### config.mk
export PLATFORM = ihp-sg13g2
export DESIGN_NAME = parity_check_rx
export DESIGN_NICKNAME = d
export VERILOG_FILES = /design/src/rtl/parity_check_rx.sv
export SDC_FILE = /design/constraint.sdc
export NUM_CORES = 1
export LEC_CHECK = 0
export ABC_AREA = 1
export BUFFER_PORTS_ARGS = -buffer_cell sg13g2_buf_2
export CORE_ASPECT_RATIO = 1.5
export CORE_MARGIN = 20
export CORE_UTILIZATION = 30
export DETAILED_ROUTE_END_ITERATION = 8
export PLACE_DENSITY_LB_ADDON = 0.25
export SYNTH_ARGS = -nofsm -noshare
export SYNTH_HDL_FRONTEND = slang
export SYNTH_SLANG_ARGS = --single-unit
### constraint.sdc
create_clock -name clk -period 2.14 [get_ports clk]
set_input_delay 0.428 -clock clk [delete_from_list [all_inputs] [get_ports clk]]
set_output_delay 0.428 -clock clk [all_outputs]
set_load 0.02 [all_outputs]
### src/rtl/parity_check_rx.sv
// ---------------------------------------------------------------------------
// parity_check_rx
// Serial frame receiver with parity and stop-bit checking.
// Frame: start(0), DATA_W data bits LSB first, parity bit, stop(1).
// rx_in is looked at only on cycles where bit_en is high; all other cycles
// hold state, so the strobe rate sets the baud rate.
//
// Ports
//   clk         single clock, rising edge
//   rst_n       synchronous active-low reset
//   bit_en      bit-time strobe
//   rx_in       serial line, idle high
//   odd_even    parity mode (0 = even, 1 = odd), latched at the start bit
//   clr_cnt     synchronous clear of err_count (wins over an increment)
//   data_out    last received payload
//   data_valid  one-cycle pulse, one clk after the stop-bit strobe
//   parity_err  parity status of the frame flagged by data_valid
//   frame_err   stop-bit status of the frame flagged by data_valid
//   err_count   saturating count of frames with any error
//   busy        high whenever the FSM is not IDLE
//
// state  | meaning
// IDLE   | waiting for a start bit (rx_in = 0 on a strobe)
// DATA   | shifting in data bits, bit counter = next bit position
// PARITY | waiting for the parity bit strobe
// STOP   | waiting for the stop bit strobe, then report the frame
// ---------------------------------------------------------------------------
module parity_check_rx #(
  parameter int DATA_W    = 4,
  parameter int ERR_CNT_W = 8
) (
  input  logic                 clk,
  input  logic                 rst_n,
  input  logic                 bit_en,
  input  logic                 rx_in,
  input  logic                 odd_even,
  input  logic                 clr_cnt,
  output logic [DATA_W-1:0]    data_out,
  output logic                 data_valid,
  output logic                 parity_err,
  output logic                 frame_err,
  output logic [ERR_CNT_W-1:0] err_count,
  output logic                 busy
);

  localparam int CNT_W = (DATA_W > 1) ? $clog2(DATA_W) : 1;
  localparam logic [CNT_W-1:0] LAST_BIT = CNT_W'(DATA_W - 1);

  typedef enum logic [1:0] {
    IDLE   = 2'd0,
    DATA   = 2'd1,
    PARITY = 2'd2,
    STOP   = 2'd3
  } state_t;

  state_t                 state_q, state_d;
  logic [CNT_W-1:0]       bit_cnt_q, bit_cnt_d;
  logic [DATA_W-1:0]      shift_q, shift_d;
  logic                   mode_q, mode_d;
  logic                   par_bit_q, par_bit_d;
  logic [DATA_W-1:0]      data_out_q, data_out_d;
  logic                   valid_q, valid_d;
  logic                   perr_q, perr_d;
  logic                   ferr_q, ferr_d;
  logic [ERR_CNT_W-1:0]   err_cnt_q, err_cnt_d;
  logic                   frame_done;

  // Next-state and frame bookkeeping
  always_comb begin
    state_d    = state_q;
    bit_cnt_d  = bit_cnt_q;
    shift_d    = shift_q;
    mode_d     = mode_q;
    par_bit_d  = par_bit_q;
    data_out_d = data_out_q;
    valid_d    = 1'b0;
    perr_d     = perr_q;
    ferr_d     = ferr_q;
    frame_done = 1'b0;

    case (state_q)
      IDLE: begin
        if (bit_en && !rx_in) begin
          state_d   = DATA;
          bit_cnt_d = '0;
          shift_d   = '0;
          mode_d    = odd_even;
        end
      end
      DATA: begin
        if (bit_en) begin
          shift_d[bit_cnt_q] = rx_in;
          if (bit_cnt_q == LAST_BIT) begin
            state_d = PARITY;
          end else begin
            bit_cnt_d = bit_cnt_q + CNT_W'(1);
          end
        end
      end
      PARITY: begin
        if (bit_en) begin
          par_bit_d = rx_in;
          state_d   = STOP;
        end
      end
      STOP: begin
        if (bit_en) begin
          state_d    = IDLE;
          frame_done = 1'b1;
          valid_d    = 1'b1;
          data_out_d = shift_q;
          // Expected parity bit is XOR of data, inverted in odd mode.
          perr_d     = par_bit_q ^ (^shift_q) ^ mode_q;
          ferr_d     = ~rx_in;
        end
      end
      default: state_d = IDLE;
    endcase
  end

  // Error counter: one step per bad frame, saturating; clear wins.
  always_comb begin
    err_cnt_d = err_cnt_q;
    if (clr_cnt) begin
      err_cnt_d = '0;
    end else if (frame_done && (perr_d || ferr_d) && (err_cnt_q != '1)) begin
      err_cnt_d = err_cnt_q + ERR_CNT_W'(1);
    end
  end

  always_ff @(posedge clk) begin
    if (!rst_n) begin
      state_q    <= IDLE;
      bit_cnt_q  <= '0;
      shift_q    <= '0;
      mode_q     <= 1'b0;
      par_bit_q  <= 1'b0;
      data_out_q <= '0;
      valid_q    <= 1'b0;
      perr_q     <= 1'b0;
      ferr_q     <= 1'b0;
      err_cnt_q  <= '0;
    end else begin
      state_q    <= state_d;
      bit_cnt_q  <= bit_cnt_d;
      shift_q    <= shift_d;
      mode_q     <= mode_d;
      par_bit_q  <= par_bit_d;
      data_out_q <= data_out_d;
      valid_q    <= valid_d;
      perr_q     <= perr_d;
      ferr_q     <= ferr_d;
      err_cnt_q  <= err_cnt_d;
    end
  end

  assign data_out   = data_out_q;
  assign data_valid = valid_q;
  assign parity_err = perr_q;
  assign frame_err  = ferr_q;
  assign err_count  = err_cnt_q;
  assign busy       = (state_q != IDLE);

endmodule

## Yosys cells after proc, flatten, opt, wreduce, memory -nomap -nowiden

Cells that the tools add are included.

- $add $sub $neg: 2
- Order comparisons: 2
- Equal/unequal tests: 11
- Muxes and demuxes: 22
- Bitwise gates (word level): 4
- Reductions and logical operators: 17

Operators by type and width:

| operator | count |
|---|---|
| two-way mux 2 bit | 8 |
| inequality test 2 bit (second input constant) | 6 |
| adder 8 x 1 -> 8 bit (second input constant) | 1 |
| two-way mux 4 bit | 2 |
| inequality test 8 bit (second input constant) | 1 |
| case mux 2 bit (4 select lines) | 1 |
| case mux 4 bit (2 select lines) | 1 |
| two-way mux 1 bit | 7 |
| == test 2 bit (second input constant) | 3 |
| AND reduction 2 bit | 3 |
| AND reduction 5 bit | 1 |
| bitwise mux 4 bit | 1 |
| logical AND 1 bit | 4 |
| case mux 2 bit (2 select lines) | 1 |
| AND reduction 4 bit | 1 |
| nonzero test 2 bit | 2 |
| parity 4 bit | 1 |
| less-than comparator 2 x 3 -> 1 bit (second input constant) | 1 |
| AND reduction 3 bit | 1 |
| adder 2 x 1 -> 2 bit (second input constant) | 1 |
| demux 1 bit (select 2 bit) | 1 |
| == test 2 x 1 -> 1 bit (second input constant) | 1 |
| >= comparator 2 x 1 -> 1 bit (second input constant) | 1 |
| logical NOT 2 bit | 1 |
| 5 further kinds | 7 |

- Bits in registers: 25
- Output and inout bits: 16
- Logic and storage cells: 68

## Depth between registers and ports, before layout

Gate-level depths: netlist of run 1.

- Depth in word-level cells: 8
- Depth in mapped cells: 9
- Depth with buffers taken out: 9

## Worst setup path before layout of run 1

Ideal clock, no wire load.

- Kind: in2reg
- Start: in bit_en
- End: reg shift_q[1]
- Arrival: 1.048 ns
- Data required time: 2.017 ns
- Path slack: 0.969 ns
- Cell stages on the path: 6
- Cell sequence: inv_1 -> nor3_1 -> nor2_1 -> nor3_1 -> nand3b_1 -> a21oi_1

- Longest elaborated chain between the ends: 3
- Elaborated cells between the ends (all ways): 4
- Classes of those cells: eq/ne: 2; reduce/logical: 2

RTL lines:

| item | line | text |
|---|---|---|
| start, declared | 34 | `input logic bit_en,` |
| logical AND 1 bit | 83 | `if (bit_en && !rx_in) begin` |
| inequality test 2 bit (no line) | n/a |  |
| AND reduction 3 bit (no line) * | n/a |  |
| end signal, assigned | 146 | `shift_q <= shift_d;` |
| end, declared | 58 | `logic [DATA_W-1:0] shift_q, shift_d;` |

Every way passes the cells marked *; elsewhere a longest branch is shown, timed or not.
A chain may end at the register's enable or synchronous reset.

## Final worst setup path of run 1

- Start: reg err_cnt_q[0] (netlist: err_count[0])
- End: reg err_cnt_q[2] (netlist: err_count[2])

- Longest elaborated chain between the ends: 2
- Elaborated cells between the ends (all ways): 3
- Classes of those cells: add/sub: 1; eq/ne: 1; reduce/logical: 1

RTL lines:

| item | line | text |
|---|---|---|
| start, declared | 65 | `logic [ERR_CNT_W-1:0] err_cnt_q, err_cnt_d;` |
| start signal, assigned | 153 | `err_cnt_q <= err_cnt_d;` |
| parallel branches: the longest is 2 deep, another holds adder 8 x 1 -> 8 bit | n/a |  |

Parallel ways; which one is timed is not known.

==> summary.md, run 1 <==
| Metric | Value |
|---|---|
| Slew Viols, Final | 0 |
| Seq cells post-synth | 25 |
| Std-Cell Core Area | 7300 um^2 |
| Antenna fix cells | 0 |
| Outcome | finished, final reports clean |
| First drt pass iteration count | 4 |
| Remaining antenna violation count after routing | 0 |
| CTS resizes | 0 |
| Worst path arrival time | 1390 ps |
| CTS tree | built |
| Endpoints failing setup | 0 |
| Slowest-stage cell, CP | dfrbpq_1 |
| Vias | 1,065 |
| Max-fanout violation count | 0 |
| Highest clock rate | 758 MHz |
| Clock buffer depth | 2 |
| RSZ-0062 raised after global routing | false |
| Post-layout min period | 1320 ps |
| Initial Utilization | 32.0% |
| Gr usage total | 3.77% |
| Residual DRC count | 0 |
| Hold WC Path Type | reg -> reg |
| Wirelength, routed | 4050 um |
| Inst Count DP | 198 |
| Synth Area per Inst | 15.4 um^2 |
| Critical Path RT | 2210 ps |
| Crit path cell chain | nand3_1 -> nor2b_2 -> nand3_1 -> nor2b_2 -> nand2_2 -> nand3_1 -> nand2_1 -> a21oi_1 |
| Slew HR | 87.9% |
| Final Cell Area | 2800 um^2 |
| Critical Path Max Stage Delay | 250 ps |
| Cts-stage hold buffer count | 0 |
| Most frequent cell on the critical path | nand3_1 |
| Num CTS Buffers | 5 |
| Largest net degree at the start of global routing | 9 |
| Worst path buffer plus inverter count | 0 |
| CP delay by family, top | simple AND/OR/NAND/NOR gates |
| Synth Instances | 152 |
| Starting DRT DRC Count | 29 |
| Final Non-Filler Cells | 206 |
| Sink Count | 25 |
| # port buffers | 21 |
| Tcrit/Tclk final | 61.7% |
| Area growth, synth to finish | 19.7% |
| Synth unique cells | 20 |
| Skew-Pair Late Insertion Delay | 200 ps |
| Sequential cell area fraction in the yosys report | 52.4% |
| Die ar. | 16,600 um^2 |
| Share of cells above drive strength 1 | 16.5% |
| Hpwl dp | 3250 um |
| CTS root buffer | buf_4 |
| Final Hold Vio Count | 0 |
| Fin Setup TNS | 0 ps |
| Max VDD drop | 3000 uV |
| Crit. End Element | flop |
| Die extent in y | 148 um |
| MaxCap Viol Count | 0 |
| Placer Congestion | 0.482 |
| Setup crit start kind | flop |
| GRT overflow | 0 |
| Post-layout net count | 211 |
| Post-CTS Setup Inserts | 0 |
| Leakage | 284 nW |
| Row count | 27 |
| Vias in the first global route | 1,128 |
| IO Pins | 22 |
| Mapped Area | 2340 um^2 |
| Slew @ Worst Pin | 304 ps |
| Initial antenna violation count | 0 |
| CP Max Fanout | 8 |
| Tap cell instance count | 0 |
| H-tree depth | 2 |
| Fin Clk Skew | 5.52 ps |
| Routed len/inst | 19.6 um |
| Die width | 112 um |
| Critical path class | reg -> reg |
| First-pass GRT wire length | 6680 um |
| Most frequent cells in the layout | 25 x dfrbpq_1, 25 x tiehi, 24 x nand2_1 |
| Area after DPL | 2710 um^2 |
| Clock-pin slew on the worst setup and hold paths | 50 ps |
| Vias per Instance | 5.17 |
| Synth warn | 1 |
| Cell area power density | 321 nW/um^2 |
==> cell type report <==
class / instances / area [um^2]
Clock buffer: 5 / 72.6
Clock inverter: 3 / 16.3
Fill cell: 498 / 4500
Inverter: 21 / 120
Multi-Input combinational cell: 105 / 985
Sequential cell: 25 / 1220
Tie cell: 25 / 181
Timing Repair Buffer: 22 / 198
==> power by group <==
group          switching (W)  internal, W
logic              0.0000389    0.0000174
clock network       0.000105    0.0000907
registers         0.00000559     0.000641
total               0.000150     0.000749
==> worst reg2reg max path: cells and delay by family (launching register included) <==
kind               cells  stage delay [ps]
DFF                    1              250
AOI/OAI and AO/OA      1               80
and+or+nand+nor        7              860
==> kinds of logic after synthesis <==
logic type	synth area share [%]
simple gates	23.1
compound gates	12.2
flops	52.4
buf+inv	5.12
xor+xnor	6.83
other cells	0.311
==> state kept, by name, summed over array words and instances (netlist names), 2 cells and up <==
name / cells
bit_cnt_q: 2
err_count: 8
data_out: 4
state_q: 2
shift_q: 4
==> metal layers <==
| metal | global-route usage [%] | routed length (um) | vias to the layer above |
|---|---|---|---|
| Metal1 | - | - | 609 |
| Metal2 | 10.1 | 2370 | 440 |
| Metal3 | 5.57 | 1590 | 16 |
| Metal4 | 0 | 86 | 0 |
| Metal5 | 0 | 0 | - |
==> per-stage QoR <==
step	hold WS, ps	setup WS [ps]	util (%)	total power, W
finish	300	820	38.3	0.000899
global route	327	648	38.3	0.000935
CTS	306	785	38.3	0.000910
detailed placement	291	745	37.1	0.000711
global placement	288	801	37.1	0.000712
floorplan	300	969	-	0.000694
==> cells in the mapped netlist (all sizes together) <==
library cell | instances | share of area (%)
a21oi | 17 | 6.6
a22oi | 2 | 0.93
dfrbpq | 25 | 52
inv | 21 | 5.1
nand2 | 25 | 7.9
nand2b | 2 | 0.78
nand3 | 6 | 2.3
nand3b | 1 | 0.54
nand4 | 8 | 3.7
nor2 | 13 | 4.3
nor2b | 2 | 1.1
nor3 | 5 | 1.9
nor4 | 1 | 0.47
o21ai | 12 | 4.7
tiehi | 1 | 0.31
xnor2 | 7 | 4.3
xor2 | 4 | 2.5
==> path summary, 6_finish.rpt <==
| path | startpoint | endpoint | slack (ps) | cells after the start |
|---|---|---|---|---|
| worst max-delay path | err_count[0]$_SDFFE_PP0P_ | err_count[2]$_SDFFE_PP0P_ | 820 | 8 |
| worst min-delay path | data_out[3]$_SDFFE_PN0P_ | data_out[3]$_SDFFE_PN0P_ | 300 | 2 |
| worst max register to register | err_count[0]$_SDFFE_PP0P_ | err_count[2]$_SDFFE_PP0P_ | 820 | 8 |
| worst min register to register | data_out[3]$_SDFFE_PN0P_ | data_out[3]$_SDFFE_PN0P_ | 300 | 2 |
Note: power is estimated with default switching activity, not from simulation.
==> run 2: changes to the inputs <==
Settings changed: ABC_AREA 1 to 0.
Clock period 2.14 ns to 1.21 ns, I/O delays scaled along.
==> run 2 against run 1 <==
  * First-iteration DRC count increased by 55%
  * Synthesized cell count increased by 3.3%
  * Non-clock buffer count increased by 17
  * Register-to-register slack got worse by 760 ps
  * Utilization decreased by 0.30 points
  * Total power increased by 72%
==> summary.md, run 2 <==
| Metric | Value |
|---|---|
| Outcome | finished, final reports clean |
| Largest net degree at the start of global routing | 9 (unchanged) |
| Max VDD drop | 3080 uV (+2.9%) |
| Vias per Instance | 5.37 (+3.8%) |
| Slew Viols, Final | 0 (unchanged) |
| Metal3 WL | 1720 um (+8.0%) |
| Hpwl dp | 3580 um (+10%) |
| CTS root buffer | buf_4 |
| Setup crit start kind | flop |
| IO Pins | 22 (unchanged) |
| Fin Setup TNS | 0 ps (unchanged) |
| Clock-pin slew on the worst setup and hold paths | 50 ps (about the same) |
| Hold endpoint | mode_q$_SDFFE_PN0P_ |
| R2R cell count | 5 (-3) |
| Largest register FFs | 8 (unchanged) |
| Slew HR | 87.8% (about the same) |
| CTS tree | built |
| Die width | 114 um (+1.9%) |
| R2R Path End | err_count[7]$_SDFFE_PP0P_ |
| Num CTS Buffers | 5 (unchanged) |
| Crit. End Element | flop |
| Post-synth top area cell | dfrbpq_1 |
| Share of cells above drive strength 1 | 14.5% (-2.0 points) |
| Sink Count | 25 (unchanged) |
| Combinational Power Share | 5.1% (-1.2 points) |
| Most frequent cells after synthesis | 25 x dfrbpq_1, 17 x nor2_1, 16 x a21oi_1, 16 x nand2_1 |
| First drt pass iteration count | 4 (unchanged) |
| Antenna fix cells | 0 (unchanged) |
| Post-layout min period | 1150 ps (-172 ps) |
| Most used flip-flop cell after synthesis | dfrbpq_1 |
| MaxCap Viol Count | 0 (unchanged) |
| Sequential cell area fraction in the yosys report | 49.4% (-3.0 points) |
| Final Hold Vio Count | 0 (unchanged) |
| Area growth, synth to finish | 20.0% |
| Tcrit/Tclk final | 94.8% (+33 points) |
| Tap cell instance count | 0 (unchanged) |
| Synth unique cells | 29 (+45%) |
| Sequential group share of total power | 72.6% (+0.7 points) |
| Critical Path RT | 1270 ps (-940 ps) |
| Launching point of the worst reg2reg path | shift_q[3]$_SDFFE_PN0P_ |
| Die extent in y | 151 um (+2.2%) |
| Synth Area per Inst | 15.8 um^2 (+2.8%) |
| Post-layout net count | 226 (+7.1%) |
| Synth warn | 1 (unchanged) |
| Remaining antenna violation count after routing | 0 (unchanged) |
| Row count | 28 (+3.7%) |
| CP Max Fanout | 4 (-4) |
| Seq cells post-synth | 25 (unchanged) |
| # port buffers | 21 (unchanged) |
| Int Pwr | 0.00131 W (+75%) |
| Metal4 Wirelength | 95 um (+10%) |
| Wirelength, routed | 4440 um (+9.6%) |
| Clock network fraction of total power | 22.3% (+0.5 points) |
| Hold WC Path Type | in -> reg |
| Cell area power density | 521 nW/um^2 (+62%) |
| Metal2 Routed Length | 2620 um (+11%) |
| Gr usage total | 3.65% (-0.12 points) |
| Max-fanout violation count | 0 (unchanged) |
| Placer Congestion | 0.469 (-2.8%) |
| First-pass GRT wire length | 6920 um (+3.6%) |
| Worst path arrival time | 1210 ps (-180 ps) |
| GRT overflow | 0 (unchanged) |
| DP Worst Slack | 70.4 ps (-674 ps) |
| Highest clock rate | 871 MHz (+15%) |
| Skew-Pair Late Insertion Delay | 200 ps (about the same) |
| R2r setup slk | 60 ps (-760 ps) |
| Post-synth top area share | 49.4% (-3.0 points) |
| Initial Utilization | 31.7% (-0.31 points) |
| Residual DRC count | 0 (unchanged) |
| Die ar. | 17,300 um^2 (+4.2%) |
| Top-count cell post-synth | dfrbpq_1 |
| Vias in the first global route | 1,152 (+2.1%) |
| Clock buffer depth | 2 (unchanged) |
| Fillers | 541 (+8.6%) |
| Leakage | 305 nW (+7.2%) |
| H-tree depth | 2 (unchanged) |
| Fin Clk Skew | 4.41 ps (-1.11 ps) |
| Endpoints failing setup | 0 (unchanged) |
| Net Sw Frac | 15.5% (-1.2 points) |
| Starting DRT DRC Count | 45 (+55%) |
| Std-Cell Core Area | 7820 um^2 (+7.2%) |
| Most frequent cells in the layout | 25 x dfrbpq_1, 25 x tiehi, 22 x buf_2 |
| Synth Instances | 157 (+3.3%) |
| Vias | 1,186 (+11%) |
| Setup ws final | 62.5 ps (-758 ps) |
| RSZ-0062 raised after global routing | false |
| Routed len/inst | 20.1 um (+2.2%) |
| Initial antenna violation count | 0 (unchanged) |
| Area contributors post-synth | dfrbpq_1 49%, a21oi_1 5.9%, nor2_1 5.0% |
| Mapped Area | 2480 um^2 (+6.1%) |
| Hold Path Stages | 3 (+1) |
| Switching power | 0.000240 W (+60%) |
| Hold Startpoint | odd_even |
| Slew @ Worst Pin | 306 ps (+1.86 ps) |
| Critical path class | reg -> reg |
[run 2: critical path, cell delays in order (launching register included)]
cell	delay, ps
dfrbpq_1	220
xnor2_1	110
xnor2_1	180
mux2_2	230
or4_1	200
a21oi_1	70
[run 2: how the worst max path moves through the flow]
| stage | from | to | slack (ps) | depth (start not counted) |
|---|---|---|---|---|
| after global routing | shift_q[3]$_SDFFE_PN0P_ | err_count[7]$_SDFFE_PP0P_ | 5 | 5 |
| after floorplan | err_count[2]$_SDFFE_PP0P_ | err_count[1]$_SDFFE_PP0P_ | 80 | 6 |
| final | shift_q[3]$_SDFFE_PN0P_ | err_count[7]$_SDFFE_PP0P_ | 60 | 5 |
| after CTS | shift_q[3]$_SDFFE_PN0P_ | err_count[7]$_SDFFE_PP0P_ | 50 | 5 |
| after detailed placement | shift_q[3]$_SDFFE_PN0P_ | err_count[7]$_SDFFE_PP0P_ | 70 | 5 |
| after global placement | shift_q[3]$_SDFFE_PN0P_ | err_count[7]$_SDFFE_PP0P_ | 90 | 5 |
[run 2: area by class of cell]
cell class              count  area, um^2  share of cell area, %
flip-flops and latches     25        1220                   41.2
clock inverters             3        16.3                  0.549
tie cells                  25         181                   6.10
inverters                  10        54.4                   1.83
multi-input cells         114        1100                   37.1
clock buffers               5        72.6                   2.44
repair buffers             39         323                   10.9
[run 2: what timing repair did]
item | in CTS | in global routing
setup endpoints to repair | 0 | 5
setup buffers | 0 | 2
hold buffers | 0 | 0
hold endpoints to repair | 0 | 0
resized for setup | 0 | 1
[run 2: stage by stage]
stage | total power, W | area, um^2 | hold slack [ps] | utilization (%) | instances
2_1_floorplan | 0.00120 | 2650 | 293 | - | 181
3_3_place_gp | 0.00122 | 2870 | 286 | 36.7 | 211
3_5_place_dp | 0.00122 | 2870 | 291 | 36.7 | 211
4_1_cts | 0.00156 | 2960 | 225 | 37.8 | 219
5_1_grt | 0.00161 | 2980 | 225 | 38.0 | 221
6_report | 0.00155 | 2980 | 233 | 38.0 | 221
[run 2: power by group through the flow]
stage	clock network, W	logic [W]	registers [W]
6_report	0.000346	0.0000786	0.00112
5_1_grt	0.000394	0.0000883	0.00112
4_1_cts	0.000365	0.0000759	0.00112
3_5_place_dp	0	0.0000758	0.00114
3_3_place_gp	0	0.0000757	0.00114
2_1_floorplan	0	0.0000603	0.00114
[run 2: metal layers]
layer	share of wire [%]	GRT usage [%]
Metal3	39	5.20
Metal5	0	0
Metal2	59	9.83
Metal4	2.1	0
[run 2: kinds of logic (layout without fill, tap and decap cells)]
group	Yosys count	count (layout)	share of synthesized area, %
AOI/OAI and AO/OA	26	26	9.87
xor gates and xnor gates	5	5	2.93
buffers and inverters	17	57	5.93
DFF	25	25	49.4
muxes	6	6	4.54
other	1	25	0.293
and+or+nand+nor	77	77	27.1
==> run 3: changes to the inputs <==
Settings changed: CORE_ASPECT_RATIO 1.5 to default.
Clock period 1.21 ns to 1.3 ns, I/O delays scaled along.
==> run 3 against run 2 <==
  * Sequential share of layout area up 0.87 points
  * Hold slack better by 6.8 ps
  * Utilization decreased by 1.1 points
  * Combinational power is 10% lower
  * Critical path depth unchanged
  * Maximum frequency decreased by 3.8%
  * Clock power decreased by 5.8%
  * Critical endpoint unchanged
  * Register-to-register slack gained 40 ps
  * Sequential power shrank 6%
  * Clock skew about the same
  * Count of clock-buffer cells in the layout did not move
==> summary.md, run 3 (synthesized netlist as in run 2, its figures left out) <==
| Metric | Value |
|---|---|
| Outcome | finished, final reports clean |
| Die extent in y | 131 um (-14%) |
| Slew @ Worst Pin | 259 ps (-47.2 ps) |
| Critical path class | reg -> reg |
| Max VDD drop | 4610 uV (+49%) |
| CTS root buffer | buf_4 |
| DR top layer | Metal4 |
| Critical Path RT | 1370 ps (+100 ps) |
| IO Pins | 22 (unchanged) |
| Critical Path Max Stage Delay | 250 ps (+20 ps) |
| Worst path buffer plus inverter count | 0 (unchanged) |
| Area growth, synth to finish | 17.5% |
| CTS tree | built |
| RSZ-0062 raised after global routing | false |
| Metal2 Routed Length | 2130 um (-19%) |
| Vias | 1,159 (-2.3%) |
| H-tree depth | 2 (unchanged) |
| Slowest-stage cell, CP | mux2_2 |
| GRT overflow | 0 (unchanged) |
| Fin Setup TNS | 0 ps (unchanged) |
| Highest clock rate | 838 MHz (-3.8%) |
| Antenna fix cells | 0 (unchanged) |
| Clock-pin slew on the worst setup and hold paths | 50 ps (about the same) |
| Initial antenna violation count | 0 (unchanged) |
| Fin Clk Skew | 4.66 ps (+0.257 ps) |
| Clock buffer depth | 2 (unchanged) |
| Most frequent cells in the layout | 25 x dfrbpq_1, 25 x tiehi, 21 x buf_2 |
| Initial Utilization | 31.4% (-0.26 points) |
| First drt pass iteration count | 4 (unchanged) |
| Die ar. | 17,100 um^2 (-0.87%) |
| Placer Congestion | 0.481 (+2.5%) |
| CP Max Fanout | 4 (unchanged) |
| Cell area power density | 495 nW/um^2 (-4.9%) |
| Residual DRC count | 0 (unchanged) |
| Starting DRT DRC Count | 38 (-16%) |
| Share of cells above drive strength 1 | 14.1% (-0.40 points) |
| CTS resizes | 0 (unchanged) |
| Slew Viols, Final | 0 (unchanged) |
| Die width | 131 um (+15%) |
| Fillers | 514 (-5.0%) |
| Leakage | 319 nW (+4.6%) |
| Hold WC Path Type | in -> reg |
| Post-layout min period | 1190 ps (+45.4 ps) |
| Post-CTS Setup Inserts | 0 (unchanged) |
| Area of the multi-input gates | 1100 um^2 (-0.16%) |
| Gr usage total | 3.55% (-0.096 points) |
| MaxCap Viol Count | 0 (unchanged) |
| # port buffers | 21 (unchanged) |
| Post-layout net count | 218 (-3.5%) |
| Largest net degree at the start of global routing | 9 (unchanged) |
| Worst path arrival time | 1260 ps (+50 ps) |
| Inst Count DP | 205 (-2.8%) |
| Final Non-Filler Cells | 213 (-3.6%) |
| Slew HR | 89.7% (+1.9 points) |
| Sink Count | 25 (unchanged) |
| Routed len/inst | 19.8 um (-1.2%) |
| Crit. End Element | flop |
| Tcrit/Tclk final | 91.8% (-3.1 points) |
| Wirelength, routed | 4230 um (-4.7%) |
| Final Hold Vio Count | 0 (unchanged) |
| Crit path cell chain | xnor2_1 -> xnor2_1 -> mux2_2 -> or4_1 -> a21oi_1 |
| CP delay by family, top | XOR/XNOR gates |
| First-pass GRT wire length | 6840 um (-1.1%) |
| Cts-stage hold buffer count | 0 (unchanged) |
| Metal3 WL | 2070 um (+20%) |
| Most frequent cell on the critical path | xnor2_1 |
| Vias in the first global route | 1,245 (+8.1%) |
| Largest register FFs | 8 (unchanged) |
| Skew-Pair Late Insertion Delay | 200 ps (about the same) |
| WHS | 239 ps (+6.83 ps) |
| Endpoints failing setup | 0 (unchanged) |
| Row count | 23 (-18%) |
| Metal4 Wirelength | 28 um (-71%) |
| Setup crit start kind | flop |
| Vias per Instance | 5.44 (+1.4%) |
| Std-Cell Core Area | 7890 um^2 (+0.81%) |
| Tap cell instance count | 0 (unchanged) |
| Num CTS Buffers | 5 (unchanged) |
| Hpwl dp | 3270 um (-8.5%) |
| Remaining antenna violation count after routing | 0 (unchanged) |
| Register Area | 1220 um^2 (unchanged) |
| Max-fanout violation count | 0 (unchanged) |
run 3: power breakdown:
part | switching, W | internal (W)
Combinational | 0.0000465 | 0.0000242
Sequential | 0.00000340 | 0.00104
Clock | 0.000176 | 0.000149
run 3: stage by stage:
| step | worst slack (ps) | utilization, % | cell area (um^2) | total power [W] |
|---|---|---|---|---|
| 2_1_floorplan | 169 | - | 2650 | 0.00112 |
| 3_3_place_gp | 80.4 | 35.8 | 2830 | 0.00113 |
| 3_5_place_dp | 98.9 | 35.8 | 2830 | 0.00113 |
| 4_1_cts | 106 | 36.9 | 2910 | 0.00146 |
| 5_1_grt | 16.2 | 36.9 | 2910 | 0.00150 |
| 6_report | 107 | 36.9 | 2910 | 0.00144 |
run 3: cell type report:
class,count,area share [%]
Clock buffer,5,2.49
Clock inverter,3,0.560
Inverter,10,1.87
Multi-Input combinational cell,114,37.8
Sequential cell,25,42.0
Tie cell,25,6.23
Timing Repair Buffer,31,9.03
run 3: worst reg2reg max path, stage delays in order (launching register included):
cell and delay (ps):
dfrbpq_1 230, xnor2_1 120, xnor2_1 190, mux2_2 250, or4_1 210, a21oi_1 70
run 3: final timing paths:
kind / slack, ps / cells past startpoint / endpoint / startpoint
max: 110 / 5 / err_count[7]$_SDFFE_PP0P_ / shift_q[0]$_SDFFE_PN0P_
min: 240 / 3 / shift_q[1]$_SDFFE_PN0P_ / rst_n
min reg2reg: 300 / 2 / data_out[1]$_SDFFE_PN0P_ / data_out[1]$_SDFFE_PN0P_
max reg2reg: 110 / 5 / err_count[7]$_SDFFE_PP0P_ / shift_q[0]$_SDFFE_PN0P_
run 3: per-layer routing:
layer	global-route usage [%]	vias to the layer above
Metal5	0	-
Metal2	8.37	514
Metal4	0	0
Metal1	-	637
Metal3	6.11	8
